<file path="src/rtl/ospfb_pattern_src.sv">
// ospfb_pattern_src: multi-lane AXI-Stream test-pattern source (zero/impulse/const/ramp)
// feeding the ADC-side input of the OSPFB chain. Frames are SAMP_PER_CLK samples per beat,
// bursts stop only on frame boundaries, and tready backpressure is honoured.
module ospfb_pattern_src #(
  parameter int unsigned SAMP_PER_CLK = 2,
  parameter int unsigned FFT_LEN      = 64,
  parameter int unsigned WIDTH        = 16,
  parameter int unsigned FRAME_CNT_W  = 16
) (
  input  logic                              clk,
  input  logic                              rst_n,
  input  logic                              en,
  input  logic [1:0]                        cfg_mode,
  input  logic [$clog2(FFT_LEN)-1:0]        cfg_pha,
  input  logic [WIDTH-1:0]                  cfg_amp,
  input  logic [FRAME_CNT_W-1:0]            cfg_frames,
  output logic [SAMP_PER_CLK*2*WIDTH-1:0]   m_axis_tdata,
  output logic                              m_axis_tvalid,
  input  logic                              m_axis_tready,
  output logic                              m_axis_tlast,
  output logic                              m_axis_tuser,
  output logic [FRAME_CNT_W-1:0]            frames_sent,
  output logic                              busy,
  output logic                              done
);

  localparam int unsigned NW    = $clog2(FFT_LEN);
  localparam int unsigned BEATS = FFT_LEN / SAMP_PER_CLK;
  localparam int unsigned BW    = $clog2(BEATS);
  localparam int unsigned DW    = SAMP_PER_CLK * 2 * WIDTH;

  localparam logic [BW-1:0] LAST_BEAT = BW'(BEATS - 1);

  localparam logic [1:0] MODE_ZERO    = 2'd0;
  localparam logic [1:0] MODE_IMPULSE = 2'd1;
  localparam logic [1:0] MODE_CONST   = 2'd2;
  localparam logic [1:0] MODE_RAMP    = 2'd3;

  typedef enum logic [1:0] {
    ST_IDLE = 2'd0,
    ST_RUN  = 2'd1,
    ST_DONE = 2'd2
  } state_t;

  state_t                 state;
  logic [BW-1:0]          beat;
  logic [1:0]             mode_q;
  logic [NW-1:0]          pha_q;
  logic [WIDTH-1:0]       amp_q;
  logic [FRAME_CNT_W-1:0] frames_q;

  logic [BW-1:0]          beat_inc;
  logic [FRAME_CNT_W-1:0] fs_inc;
  logic                   xfer;

  // Pattern payload for one beat: lane k carries sample n = b*SAMP_PER_CLK + k as {im,re}.
  function automatic logic [DW-1:0] beat_data(
    input logic [BW-1:0]    b,
    input logic [1:0]       mode,
    input logic [NW-1:0]    pha,
    input logic [WIDTH-1:0] amp
  );
    logic [DW-1:0]    d;
    logic [NW-1:0]    n;
    logic [WIDTH-1:0] re;
    logic [WIDTH-1:0] im;
    d = '0;
    for (int unsigned k = 0; k < SAMP_PER_CLK; k++) begin
      n  = NW'(32'(b) * SAMP_PER_CLK + k);
      re = '0;
      im = '0;
      case (mode)
        MODE_ZERO:    re = '0;
        MODE_IMPULSE: if (n == pha) re = amp;
        MODE_CONST:   re = amp;
        MODE_RAMP: begin
          re = WIDTH'(n);
          im = '0 - WIDTH'(n);
        end
        default:      re = '0;
      endcase
      d[k*2*WIDTH +: 2*WIDTH] = {im, re};
    end
    return d;
  endfunction

  // Next-beat index, completed-frame count and handshake qualifier.
  assign beat_inc = beat + BW'(1);
  assign fs_inc   = frames_sent + FRAME_CNT_W'(1);
  assign xfer     = m_axis_tvalid && m_axis_tready;

  // Burst state machine with registered AXIS outputs and shadowed configuration.
  always_ff @(posedge clk) begin
    if (!rst_n) begin
      state         <= ST_IDLE;
      beat          <= '0;
      mode_q        <= '0;
      pha_q         <= '0;
      amp_q         <= '0;
      frames_q      <= '0;
      m_axis_tdata  <= '0;
      m_axis_tvalid <= 1'b0;
      m_axis_tlast  <= 1'b0;
      m_axis_tuser  <= 1'b0;
      frames_sent   <= '0;
      busy          <= 1'b0;
      done          <= 1'b0;
    end else begin
      case (state)
        ST_IDLE: begin
          if (en) begin
            mode_q        <= cfg_mode;
            pha_q         <= cfg_pha;
            amp_q         <= cfg_amp;
            frames_q      <= cfg_frames;
            frames_sent   <= '0;
            beat          <= '0;
            m_axis_tdata  <= beat_data('0, cfg_mode, cfg_pha, cfg_amp);
            m_axis_tvalid <= 1'b1;
            m_axis_tlast  <= 1'b0;
            m_axis_tuser  <= 1'b1;
            busy          <= 1'b1;
            state         <= ST_RUN;
          end
        end
        ST_RUN: begin
          if (xfer) begin
            m_axis_tuser <= 1'b0;
            if (beat == LAST_BEAT) begin
              frames_sent <= fs_inc;
              if ((frames_q != '0) && (fs_inc == frames_q)) begin
                state         <= ST_DONE;
                m_axis_tvalid <= 1'b0;
                m_axis_tlast  <= 1'b0;
                m_axis_tdata  <= '0;
                busy          <= 1'b0;
                done          <= 1'b1;
              end else if (!en) begin
                state         <= ST_IDLE;
                m_axis_tvalid <= 1'b0;
                m_axis_tlast  <= 1'b0;
                m_axis_tdata  <= '0;
                busy          <= 1'b0;
              end else begin
                beat         <= '0;
                m_axis_tdata <= beat_data('0, mode_q, pha_q, amp_q);
                m_axis_tlast <= 1'b0;
              end
            end else begin
              beat         <= beat_inc;
              m_axis_tdata <= beat_data(beat_inc, mode_q, pha_q, amp_q);
              m_axis_tlast <= (beat_inc == LAST_BEAT);
            end
          end
        end
        ST_DONE: begin
          if (!en) begin
            state <= ST_IDLE;
            done  <= 1'b0;
          end
        end
        default: state <= ST_IDLE;
      endcase
    end
  end

endmodule

</file>
<file path="config.mk">
export PLATFORM = ihp-sg13g2
export DESIGN_NAME = ospfb_pattern_src
export DESIGN_NICKNAME = d
export VERILOG_FILES = /design/src/rtl/ospfb_pattern_src.sv
export SDC_FILE = /design/constraint.sdc
export NUM_CORES = 1
export LEC_CHECK = 0
export BUFFER_PORTS_ARGS = -buffer_cell sg13g2_buf_2
export CORE_ASPECT_RATIO = 0.9
export CORE_UTILIZATION = 57
export CTS_CLUSTER_SIZE = 5
export DETAILED_ROUTE_END_ITERATION = 16
export PLACE_DENSITY = 0.8
export SYNTH_ARGS = -nofsm -noshare
export SYNTH_HDL_FRONTEND = slang
export SYNTH_SLANG_ARGS = --single-unit
</file>
<file path="constraint.sdc">
create_clock -name clk -period 1.85 [get_ports clk]
set_clock_uncertainty 0.05 [all_clocks]
set_input_delay 0.0925 -clock clk [delete_from_list [all_inputs] [get_ports clk]]
set_output_delay 0.0925 -clock clk [all_outputs]
set_load 0.05 [all_outputs]
</file>
# Word-level counts from Yosys, hierarchy flattened
# Index checks and enable logic that the tools add are counted.
dict set report totals {
  ram_bits 0
  rom_bits 0
  mem_count 0
  latchBits 0
  output_inout_bits 85
  input_bits 44
  elab_cells 111
  register_bits 131
}
dict set report classes {
  addsub 5
  shift 0
  mul 0
  bitwise 0
  mux 53
  magnitude_cmp 0
  div_mod_pow 0
  eq_ne 22
  reduce_logical 19
}
# op count
set ops {}
lappend ops {{64-bit 2-to-1 mux} 5}
lappend ops {{16-bit case mux with 4 select lines} 4}
lappend ops {{16-bit 2-to-1 mux} 13}
lappend ops {{64-bit case mux with 2 select lines} 1}
lappend ops {{16-bit case mux with 3 select lines} 2}
lappend ops {{16-bit case mux with 2 select lines} 1}
lappend ops {{5-bit 2-to-1 mux} 4}
lappend ops {{16-bit by 1-bit adder with 16-bit output (second input constant)} 1}
lappend ops {{16-bit == test} 1}
lappend ops {{16-bit nonzero test} 1}
lappend ops {{1-bit by 6-bit subtractor with 7-bit output (first input constant)} 2}
lappend ops {{1-bit by 6-bit == test with 1-bit output (first input constant)} 2}
lappend ops {{6-bit == test} 2}
lappend ops {{6-bit zero test} 2}
lappend ops {{1-bit 2-to-1 mux} 12}
lappend ops {{2-bit == test (second input constant)} 5}
lappend ops {{5-bit == test (second input constant)} 2}
lappend ops {{2-bit 2-to-1 mux} 5}
lappend ops {{2-bit != test (second input constant)} 5}
lappend ops {{5-bit case mux with 2 select lines} 1}
lappend ops {{5-bit AND reduction} 2}
lappend ops {{3-bit AND reduction} 3}
lappend ops {{1-bit case mux with 2 select lines} 4}
lappend ops {{6-bit by 1-bit adder with 6-bit output (second input constant)} 1}
lappend ops {{10 further kinds} 18}

# Longest topological paths before layout
# Gate-level depths: netlist (run 1).
dict set report depth {
  ltp_word 8
  depth_mapped 12
  depth_no_buf 8
}

# Least setup slack after synthesis (run 1)
# OpenSTA, ideal clock, no wires.
dict set report synth_timing {
  path_type {register to register}
  startpoint {register frames_sent[5]}
  endpoint {register m_axis_tdata[52]}
  setup_slack_ns -0.035
  n_path_buf 2
  t_required_ns 1.683
  t_arrival_ns 1.717
  synth_period_minus_slack_ns 1.885
  stages_incl_launch_ff 11
  setup_time_ns 0.117
  cell_sequence {dfrbpq_1 > buf_4 > nand4_1 > buf_2 > nor4_2 > xnor2_1 > a221oi_1 > nor3_1 > a21o_1 > nor3_1 > a21o_1}
}
dict set report synth_between {
  elab_chain_cells 7
}
# element line_no
set synth_rtl {}
lappend synth_rtl {{start, declared} 22} ;# output logic [FRAME_CNT_W-1:0] frames_sent,
lappend synth_rtl {{start signal, assigned} 130} ;# frames_sent <= fs_inc;
lappend synth_rtl {{16-bit by 1-bit adder with 16-bit output} 89} ;# assign fs_inc = frames_sent + FRAME_CNT_W'(1);
lappend synth_rtl {{16-bit == test} 131} ;# if ((frames_q != '0) && (fs_inc == frames_q)) begin
lappend synth_rtl {{1-bit logical AND} 131}
lappend synth_rtl {{64-bit 2-to-1 mux} 131}
lappend synth_rtl {{64-bit 2-to-1 mux} 129} ;# if (beat == LAST_BEAT) begin
lappend synth_rtl {{64-bit 2-to-1 mux} 127} ;# if (xfer) begin
lappend synth_rtl {{64-bit case mux with 2 select lines} 109} ;# case (state)
lappend synth_rtl {{end signal, assigned} 118} ;# m_axis_tdata <= beat_data('0, cfg_mode, cfg_pha, cfg_amp);
lappend synth_rtl {{end signal, assigned} 146} ;# m_axis_tdata <= beat_data('0, mode_q, pha_q, amp_q);
lappend synth_rtl {{end signal, assigned} 151} ;# m_axis_tdata <= beat_data(beat_inc, mode_q, pha_q, amp_q);
lappend synth_rtl {{end, declared} 17} ;# output logic [SAMP_PER_CLK*2*WIDTH-1:0] m_axis_tdata,
# Every way passes these cells. The select of a mux whose other input is x is not followed.
# A chain may end at the register's enable or synchronous reset.

# Worst setup path in the final report (run 1)
dict set report layout_timing {
  startpoint {register frames_sent[4]}
  endpoint {register beat[2]}
}
dict set report layout_between {
  elab_chain_cells 5
}
# element line_no
set layout_rtl {}
lappend layout_rtl {{16-bit by 1-bit adder with 16-bit output} 89}
lappend layout_rtl {{16-bit == test} 131}
lappend layout_rtl {{1-bit logical AND} 131}
lappend layout_rtl {{3-bit != test (no source line)} --}
lappend layout_rtl {{3-bit AND reduction (no source line)} --}
lappend layout_rtl {{end signal, assigned} 150} ;# beat <= beat_inc;
lappend layout_rtl {{end, declared} 46} ;# logic [BW-1:0] beat;
# Every way passes these cells.

==> results.cfg, run 1 <==
[timing]
worst_pin_slew_ns = 0.325
fmax_mhz = 538
slew_headroom_pct = 87.0
drv_fanout = 1
rsz0062_at_grt = true
maxSlewViolCount = 0
hold_violations = 0
fin_setup_tns_ns = -0.00755
min_period_over_period_pct = 100
setup_viol = 1
period_needed_ns = 1.86
timing.final.ws_setup_ns = -0.00755

[synth]
netlist_area_um2 = 12200
synthSimpleGateAreaFrac_pct = 20.7
synth_compound_area_share_pct = 23.0
synth_flop_cell = dfrbpq_1
ys_ff_latch = 111
yosys-top-cells-area = dfrbpq_1, a21oi_1, o21ai_1, buf_1, a221oi_1
synthCells = 833
synth.distinct_cells = 37
synth_top_area_share_pct = 44.5
muxShareOfSynthArea_pct = 0.445
syn_area_per_cell_um2 = 14.7
yosys_warnings = 1
synthXorXnorAreaFrac_pct = 2.73
synth_comb_area_leader = compound AO/OA/AOI/OAI gates
seq_area_frac_synth_pct = 44.5
synth_area_leader_cell = dfrbpq_1

[place]
portBuffers = 127
gp_congestion = 0.509
hpwlAfterDp_um = 22000
dp.cells = 1093

[drt]
route.detailed.drc = 0
wl_um = 29600
drt-pass1-iter-count = 4
viasPerCell = 5.85
vias = 6940
wl_per_cell_um = 25.0
ant_nets = 0
drt_iter0_drc = 411

[cts]
clock_latency_ns = 0.30
ctsRootBufferMaster = buf_8
htree_levels = 4
cts_tree = built
numCtsBuffers = 17
clockBufferDepth = 2
clock_sinks = 111
clk_pin_slew_worst_paths_ns = 0.03

[setup_path]
crit_path_end_kind = flip-flop
worst_ep_arrival_time_ns = 1.97
critPathRequiredTime_ns = 1.96
critPathKind = flip-flop to flip-flop
critical_path.max_fanout = 5
critPathLaunchType = flip-flop

[power_and_ir_drop]
seq_power_share_pct = 54.8
pwr-share-comb_pct = 12.0
power_switching_mw = 1.25
total_leakage_power_nw = 407
p_int_mw = 5.03
power_density_nw_per_um2 = 391
vdd_ir_drop_max_v = 0.0104
clockPowerShare_pct = 33.3
sw_frac_of_total_pct = 19.9

[cells_and_area]
final_util_pct = 76.7
drive_gt1_share_pct = 16.8
finalNonFillerCells = 1187
diodes = 0
finalNetCount = 1219
area_growth_pct = 31.5

[global_routing]
grt_max_degree = 17
track_usage_pct = 11.8
grt_pass1_wl_um = 46200
first_global_vias = 7012
overflow = 0
antenna_found_initial = 0

[die]
die_height_um = 174
tap_cells = 0
io_pins = 129
initial_core_util_pct = 58.3
num_rows = 36
die_w_um = 189
core_um2 = 21000
die_area_um2 = 33000

[flow_run]
cap_violations = 0

[worst_hold_path]
hp-class = primary input to flip-flop

[outcome]
status = complete, but fails checks
violations = fanout limit, setup timing
==> cells in the mapped netlist, types with 6 or more instances <==
cell type	count
buf_8	8
a22oi_1	6
nor4_1	9
buf_2	9
nand3b_1	9
buf_1	81
dfrbpq_1	111
xnor2_1	16
inv_1	25
nor2b_1	23
a221oi_1	36
a21oi_1	120
xor2_1	7
nor2_1	50
o21ai_1	110
nand2b_1	6
a21o_1	9
nor3_1	20
nand3_1	25
nand4_1	14
nand2_1	68
or2_1	6
and2_1	37
==> final cells by class <==
type	instances	area, um^2
flip-flops and latches	111	5450
inverters	25	136
tie cells	112	813
clock inverters	1	5.44
repair buffers	314	3030
clock buffers	30	844
multi-input cells	594	5820
fillers	940	4880
==> critical path, stage by stage, from the launching register on <==
cell and delay [ns]:
dfrbpq_2 0.21, nand4_1 0.11, buf_2 0.13, buf_1 0.09, nor4_2 0.18, xnor2_1 0.10
a21o_1 0.13, nor4_2 0.19, nand2_2 0.12, buf_8 0.11, buf_8 0.07, o21ai_1 0.12
nand3_1 0.11
==> cell families after synthesis <==
| logic type | after synthesis |
|---|---|
| AO/OA/AOI/OAI | 283 |
| flip-flops | 111 |
| buffers and inverters | 126 |
| other | 2 |
| multiplexers | 3 |
| AND/OR/NAND/NOR | 285 |
| XOR/XNOR | 23 |
==> cells in the final DEF, fill, tap and decap left out, types with 25 or more instances in the layout <==
master,instances
tiehi,111
o21ai_1,110
dlygate4sd3_1,40
a221oi_1,36
nand3_1,25
buf_2,146
a21oi_1,119
dfrbpq_1,103
nand2_1,67
inv_1,26
buf_1,132
and2_1,36
nor2_1,49
==> sequential cells by signal, indices dropped and copies added (netlist names), 2 cells and up <==
name,flops
amp_q,16
beat,5
frames_q,16
frames_sent,16
m_axis_tdata,44
mode_q,2
pha_q,6
state,2
==> worst paths after layout <==
kind	startpoint	endpoint	slack (ns)	depth (start not counted)
setup / recovery	frames_sent[4]	beat[2]	-0.008	12
hold / removal	rst_n	m_axis_tdata[37]	0.07	4
hold reg to reg	amp_q[8]	amp_q[8]	0.26	2
setup reg to reg	frames_sent[4]	beat[2]	-0.008	12
==> per-layer routing <==
metal	track usage, %	wire, um
Metal5	0	17
Metal4	0.0135	1050
Metal3	19.8	13800
Metal2	28.4	14800
==> stage by stage <==
step	instance area, um^2	worst slack [ns]	hold WS [ns]	total power, mW
2_1_floorplan	13000	0.00779	0.148	3.92
3_5_place_dp	14200	-0.0253	0.217	4.14
3_3_place_gp	14200	0.0246	0.213	4.13
6_report	16100	-0.00755	0.0669	6.29
5_1_grt	16100	-0.0914	0.0473	6.47
4_1_cts	15800	-0.00571	0.0442	6.29
==> power by group through the flow <==
stage / sequential (mW) / combinational, mW / clock (mW)
3_5_place_dp: 3.47 / 0.670 / 0
5_1_grt: 3.45 / 0.820 / 2.20
3_3_place_gp: 3.47 / 0.662 / 0
6_report: 3.44 / 0.753 / 2.09
2_1_floorplan: 3.55 / 0.371 / 0
4_1_cts: 3.44 / 0.730 / 2.11
==> timing repair <==
item,in CTS,in global routing
hold endpoints to repair,49,0
setup buffers,1,22
pin swaps,2,16
cloned,0,0
gates resized for setup,0,30
hold buffers,40,0
setup endpoints to repair,2,49
(Power assumes the default switching activity.)
==> run 2, diff against run 1 <==
--- a/config.mk
+++ b/config.mk
@@ -6,11 +6,14 @@
 export NUM_CORES = 1
 export LEC_CHECK = 0
 export BUFFER_PORTS_ARGS = -buffer_cell sg13g2_buf_2
+export CELL_PAD_IN_SITES_DETAIL_PLACEMENT = 0
+export CELL_PAD_IN_SITES_GLOBAL_PLACEMENT = 1
 export CORE_ASPECT_RATIO = 0.9
-export CORE_UTILIZATION = 57
+export CORE_UTILIZATION = 45
 export CTS_CLUSTER_SIZE = 5
 export DETAILED_ROUTE_END_ITERATION = 16
-export PLACE_DENSITY = 0.8
+export PLACE_DENSITY = 0.81
+export SLEW_MARGIN = 10
 export SYNTH_ARGS = -nofsm -noshare
 export SYNTH_HDL_FRONTEND = slang
 export SYNTH_SLANG_ARGS = --single-unit
==> results.cfg, run 2 (synthesis gave the netlist of run 1 again) <==
[outcome]
status = complete, but fails checks
violations = fanout limit

[die]
num_rows = 41
initial_core_util_pct = 45.6
core_um2 = 26900
die_area_um2 = 40000
io_pins = 129
die_height_um = 191
die_w_um = 209
tap_cells = 0

[setup_path]
reg2reg_slack_ns = 0.05
critPathKind = flip-flop to flip-flop
critical_path.max_fanout = 8
critPathLaunchType = flip-flop
reg2reg_to = beat[3]
r2r_start = frames_sent[3]
r2r_cells = 11
worst_ep_arrival_time_ns = 1.93
critPathRequiredTime_ns = 1.98
crit_path_end_kind = flip-flop

[global_routing]
antenna_found_initial = 0
overflow = 0
track_usage_pct = 10.2
grt_pass1_wl_um = 47200
first_global_vias = 7184
grt_max_degree = 17

[cts]
ctsRootBufferMaster = buf_8
clock_sinks = 111
cts_tree = built
numCtsBuffers = 17
clock_latency_ns = 0.30
htree_levels = 4
clockBufferDepth = 2
clk_pin_slew_worst_paths_ns = 0.03

[drt]
vias = 6779
viasPerCell = 5.71
drt-pass1-iter-count = 4
dr_wl_metal3_um = 15000
drt_iter0_drc = 402
wl_per_cell_um = 25.5
ant_nets = 0
metal2_length_um = 14800
route.detailed.drc = 0
route.metal4.wl_um = 493
wl_um = 30300

[timing]
worst_pin_slew_ns = 0.281
fmax_mhz = 555
min_period_over_period_pct = 97.4
period_needed_ns = 1.80
maxSlewViolCount = 0
rsz0062_at_grt = true
setup_viol = 0
worst_hold_slack_ns = 0.0750
slew_headroom_pct = 88.8
drv_fanout = 1
fin_setup_tns_ns = 0
hold_violations = 0

[power_and_ir_drop]
finalPower_mw = 6.29
vdd_ir_drop_max_v = 0.00947
power_density_nw_per_um2 = 392
total_leakage_power_nw = 752

[place]
dpl_cell_area_um2 = 14300
portBuffers = 127
dp.cells = 1097
gp_congestion = 0.529
hpwlAfterDp_um = 23900

[cells_and_area]
layout_commonest_cell = buf_1
largest_reg_flops = 44
diodes = 0
finalNetCount = 1218
final_area_um2 = 16100
drive_gt1_share_pct = 16.3
finalNonFillerCells = 1187
registers.top_by_ff_count = m_axis_tdata
most-common-layout-cells = buf_1, buf_2, a21oi_1
area_growth_pct = 31.4

[worst_hold_path]
whs_endpoint = frames_sent[13]
hold_start = rst_n
min_path_cells = 3
hp-class = primary input to flip-flop

[flow_run]
cap_violations = 0
## run 2: worst max-delay path by stage
| stage | slack, ns | cells past startpoint | start | end |
|---|---|---|---|---|
| 3_5_place_dp | -0.01 | 9 | frames_sent[7] | beat[3] |
| 2_1_floorplan | 0.008 | 9 | frames_sent[10] | m_axis_tdata[52] |
| 4_1_cts | 0.04 | 9 | frames_sent[6] | m_axis_tdata[50] |
| 6_report | 0.05 | 11 | frames_sent[3] | beat[3] |
| 5_1_grt | -0.08 | 10 | frames_sent[3] | m_axis_tdata[50] |
| 3_3_place_gp | 0.02 | 10 | frames_sent[6] | beat[3] |
## run 2: final cells by class
| class | instances | area [um^2] |
|---|---|---|
| fillers | 1524 | 10800 |
| multi-input cells | 594 | 5790 |
| flip-flops and latches | 111 | 5450 |
| repair buffers | 313 | 3020 |
| clock buffers | 31 | 851 |
| tie cells | 112 | 813 |
| inverters | 25 | 136 |
| clock inverters | 1 | 5.44 |
## run 2: metal layers
| layer | share of wire (%) | up-vias | GRT usage [%] |
|---|---|---|---|
| Metal5 | 0 | - | 0 |
| Metal4 | 1.6 | 0 | 0 |
| Metal3 | 50 | 91 | 18.5 |
| Metal2 | 49 | 3114 | 22.4 |
| Metal1 | - | 3574 | - |
## run 2: power breakdown
part	switching [mW]	internal (mW)	total (mW)
Sequential	0.0597	3.39	3.45
Clock	0.718	1.38	2.10
Combinational	0.476	0.271	0.747
Total	1.25	5.04	6.29
## run 2: through the flow
stage	setup WS (ns)	util (%)
after floorplan	0.00779	-
after global placement	0.0158	53.2
after detailed placement	-0.0136	53.2
after CTS	0.0356	59.0
after global routing	-0.0756	59.8
final	0.0484	59.8
## run 2: timing repair
action,4_1_cts,5_1_grt
hold endpoints to repair,57,0
setup buffers,2,16
setup endpoints to repair,3,49
hold buffers,40,0
resized for setup,1,23
pin swaps,2,16
## run 2: worst max-delay path, stage by stage, from the launching register on
cell and delay (ns):
dfrbpq_2 0.20, nand4_1 0.13, buf_2 0.14, buf_1 0.08, nor4_1 0.20, xnor2_1 0.10
a21o_1 0.12, nor4_2 0.16, nand2_2 0.11, buf_4 0.12, or4_1 0.22, nand3b_1 0.05
==> run 3, diff against run 2 <==
--- a/config.mk
+++ b/config.mk
@@ -9,10 +9,10 @@
 export CELL_PAD_IN_SITES_DETAIL_PLACEMENT = 0
 export CELL_PAD_IN_SITES_GLOBAL_PLACEMENT = 1
 export CORE_ASPECT_RATIO = 0.9
-export CORE_UTILIZATION = 45
+export CORE_UTILIZATION = 48
 export CTS_CLUSTER_SIZE = 5
 export DETAILED_ROUTE_END_ITERATION = 16
-export PLACE_DENSITY = 0.81
+export PLACE_DENSITY = 0.95
 export SLEW_MARGIN = 10
 export SYNTH_ARGS = -nofsm -noshare
 export SYNTH_HDL_FRONTEND = slang
==> constraint.sdc (replaced) <==
create_clock -name clk -period 2.24 [get_ports clk]
set_clock_uncertainty 0.05 [all_clocks]
set_input_delay 0.112 -clock clk [delete_from_list [all_inputs] [get_ports clk]]
set_output_delay 0.112 -clock clk [all_outputs]
set_load 0.05 [all_outputs]
==> results.cfg, run 3 (synthesis gave the netlist of run 1 again) <==
[cells_and_area]
largest_reg_flops = 44
multi_input_area_um2 = 5740
diodes = 0
registers.top_by_ff_count = m_axis_tdata
final_util_pct = 62.4
fillCellCount = 1334
finalNetCount = 1169
area_growth_pct = 26.3
layout_commonest_cell = buf_2
drive_gt1_share_pct = 14.6
regArea_um2 = 5440
most-common-layout-cells = buf_2, a21oi_1, dfrbpq_1, tiehi, o21ai_1

[die]
initial_core_util_pct = 49.4
num_rows = 39
io_pins = 129
die_height_um = 186
core_um2 = 24800
tap_cells = 0
die_w_um = 203
die_area_um2 = 37900

[power_and_ir_drop]
sw_frac_of_total_pct = 19.7
clockPowerShare_pct = 32.1
power_density_nw_per_um2 = 329
pwr-share-comb_pct = 11.9
total_leakage_power_nw = 666
vdd_ir_drop_max_v = 0.0132
seq_power_share_pct = 56.0
p_int_mw = 4.08
finalPower_mw = 5.08
power_switching_mw = 1.00

[drt]
vias = 6813
drt_iter0_drc = 398
wl_um = 29600
viasPerCell = 6.06
metal2_length_um = 14700
ant_nets = 0
route.detailed.drc = 0
route.metal4.wl_um = 988
dr_wl_metal3_um = 13900
wl_per_cell_um = 26.3
drt-pass1-iter-count = 4

[global_routing]
first_global_vias = 6931
grt_pass1_wl_um = 46000
antenna_found_initial = 0
grt_max_degree = 17
track_usage_pct = 10.4
overflow = 0

[cts]
cts_resized = 0
cts_tree = built
clock_latency_ns = 0.30
ctsRootBufferMaster = buf_8
clock_sinks = 111
htree_levels = 4
numCtsBuffers = 17
clk_pin_slew_worst_paths_ns = 0.03
clockBufferDepth = 2

[timing]
period_needed_ns = 2.09
drv_fanout = 1
worst_hold_slack_ns = 0.0971
worst_pin_slew_ns = 0.465
hold_violations = 0
min_period_over_period_pct = 93.2
maxSlewViolCount = 0
fin_setup_tns_ns = 0
fmax_mhz = 479
slew_headroom_pct = 81.5
setup_viol = 0
rsz0062_at_grt = false

[setup_path]
crit_buf_inv = 2
critPathRequiredTime_ns = 2.35
reg2reg_slack_ns = 0.15
critical_path.max_fanout = 8
crit_path_end_kind = flip-flop
critPathLaunchType = flip-flop
critPathKind = flip-flop to flip-flop
cp_slowest_stage_delay_ns = 0.23
cp_slowest_cell = dfrbpq_1
worst_ep_arrival_time_ns = 2.20
path_cells = buf_1, and4_1, nand4_1, mux2_1, nand2b_2, nor4_2, nand2_2, nand2_2, buf_4, a221oi_1
crit_family = simple AND/OR/NAND/NOR gates
cpMostUsedCell = nand2_2

[place]
hpwlAfterDp_um = 23100
gp_congestion = 0.506
portBuffers = 127

[worst_hold_path]
hp-class = primary input to flip-flop

[outcome]
violations = fanout limit
status = complete, but fails checks

[flow_run]
cap_violations = 0
[run 3: cell types whose count changed in the layout (fill, tap and decap cells not counted), moves of 2 or more]
cell,change
buf_8,-4
buf_1,-52
nand2_1,+2
nand2_2,-2
buf_2,-3
dfrbpq_1,+9
dfrbpq_2,-9
nor3_2,-3
buf_4,-4
nor3_1,+3
[run 3: worst register-to-register path, stage by stage, from the launching register on]
cell and delay (ns):
dfrbpq_1 0.23, buf_1 0.14, and4_1 0.21, nand4_1 0.22
mux2_1 0.18, nand2b_2 0.11, nor4_2 0.21, nand2_2 0.20
nand2_2 0.16, buf_4 0.17, a221oi_1 0.08
[run 3: power by group through the flow]
| stage | Sequential (mW) | Clock, mW | Combinational (mW) |
|---|---|---|---|
| 6_report | 2.85 | 1.63 | 0.606 |
| 5_1_grt | 2.85 | 1.73 | 0.658 |
| 4_1_cts | 2.84 | 1.66 | 0.596 |
| 3_5_place_dp | 2.87 | 0 | 0.550 |
| 3_3_place_gp | 2.87 | 0 | 0.544 |
| 2_1_floorplan | 2.93 | 0 | 0.306 |
[run 3: area by class of cell]
cell class,instances,area share (%)
timing repair buffer,264,16.6
multi-input combinational,594,37.2
clock inverter,1,0.0352
sequential,111,35.2
tie,112,5.26
clock buffer,17,4.85
inverter,25,0.881
[run 3: metrics by stage]
step	cell area, um^2	cells	setup slack [ns]
2_1_floorplan	13000	943	0.355
3_3_place_gp	14000	1061	0.210
3_5_place_dp	14000	1061	0.0812
4_1_cts	15400	1119	0.0718
5_1_grt	15400	1124	0.00329
6_report	15400	1124	0.153
[run 3: per-layer routing]
layer	vias to the layer above	track usage [%]	share of wire, %
Metal5	-	0	0.071
Metal4	3	0.109	3.3
Metal3	188	17.3	47
Metal2	3159	25.2	50
Metal1	3463	-	-
[run 3: timing repair]
action	4_1_cts	5_1_grt
setup buffers	0	5
hold buffers	40	0
endpoints found under the setup margin	0	27
endpoints found under the hold margin	41	0
[run 3: worst paths after layout]
kind	cells after the start	to	from
max	10	m_axis_tdata[39]	frames_sent[5]
min	3	pha_q[4]	rst_n
max reg2reg	10	m_axis_tdata[39]	frames_sent[5]
min reg2reg	2	amp_q[14]	amp_q[14]
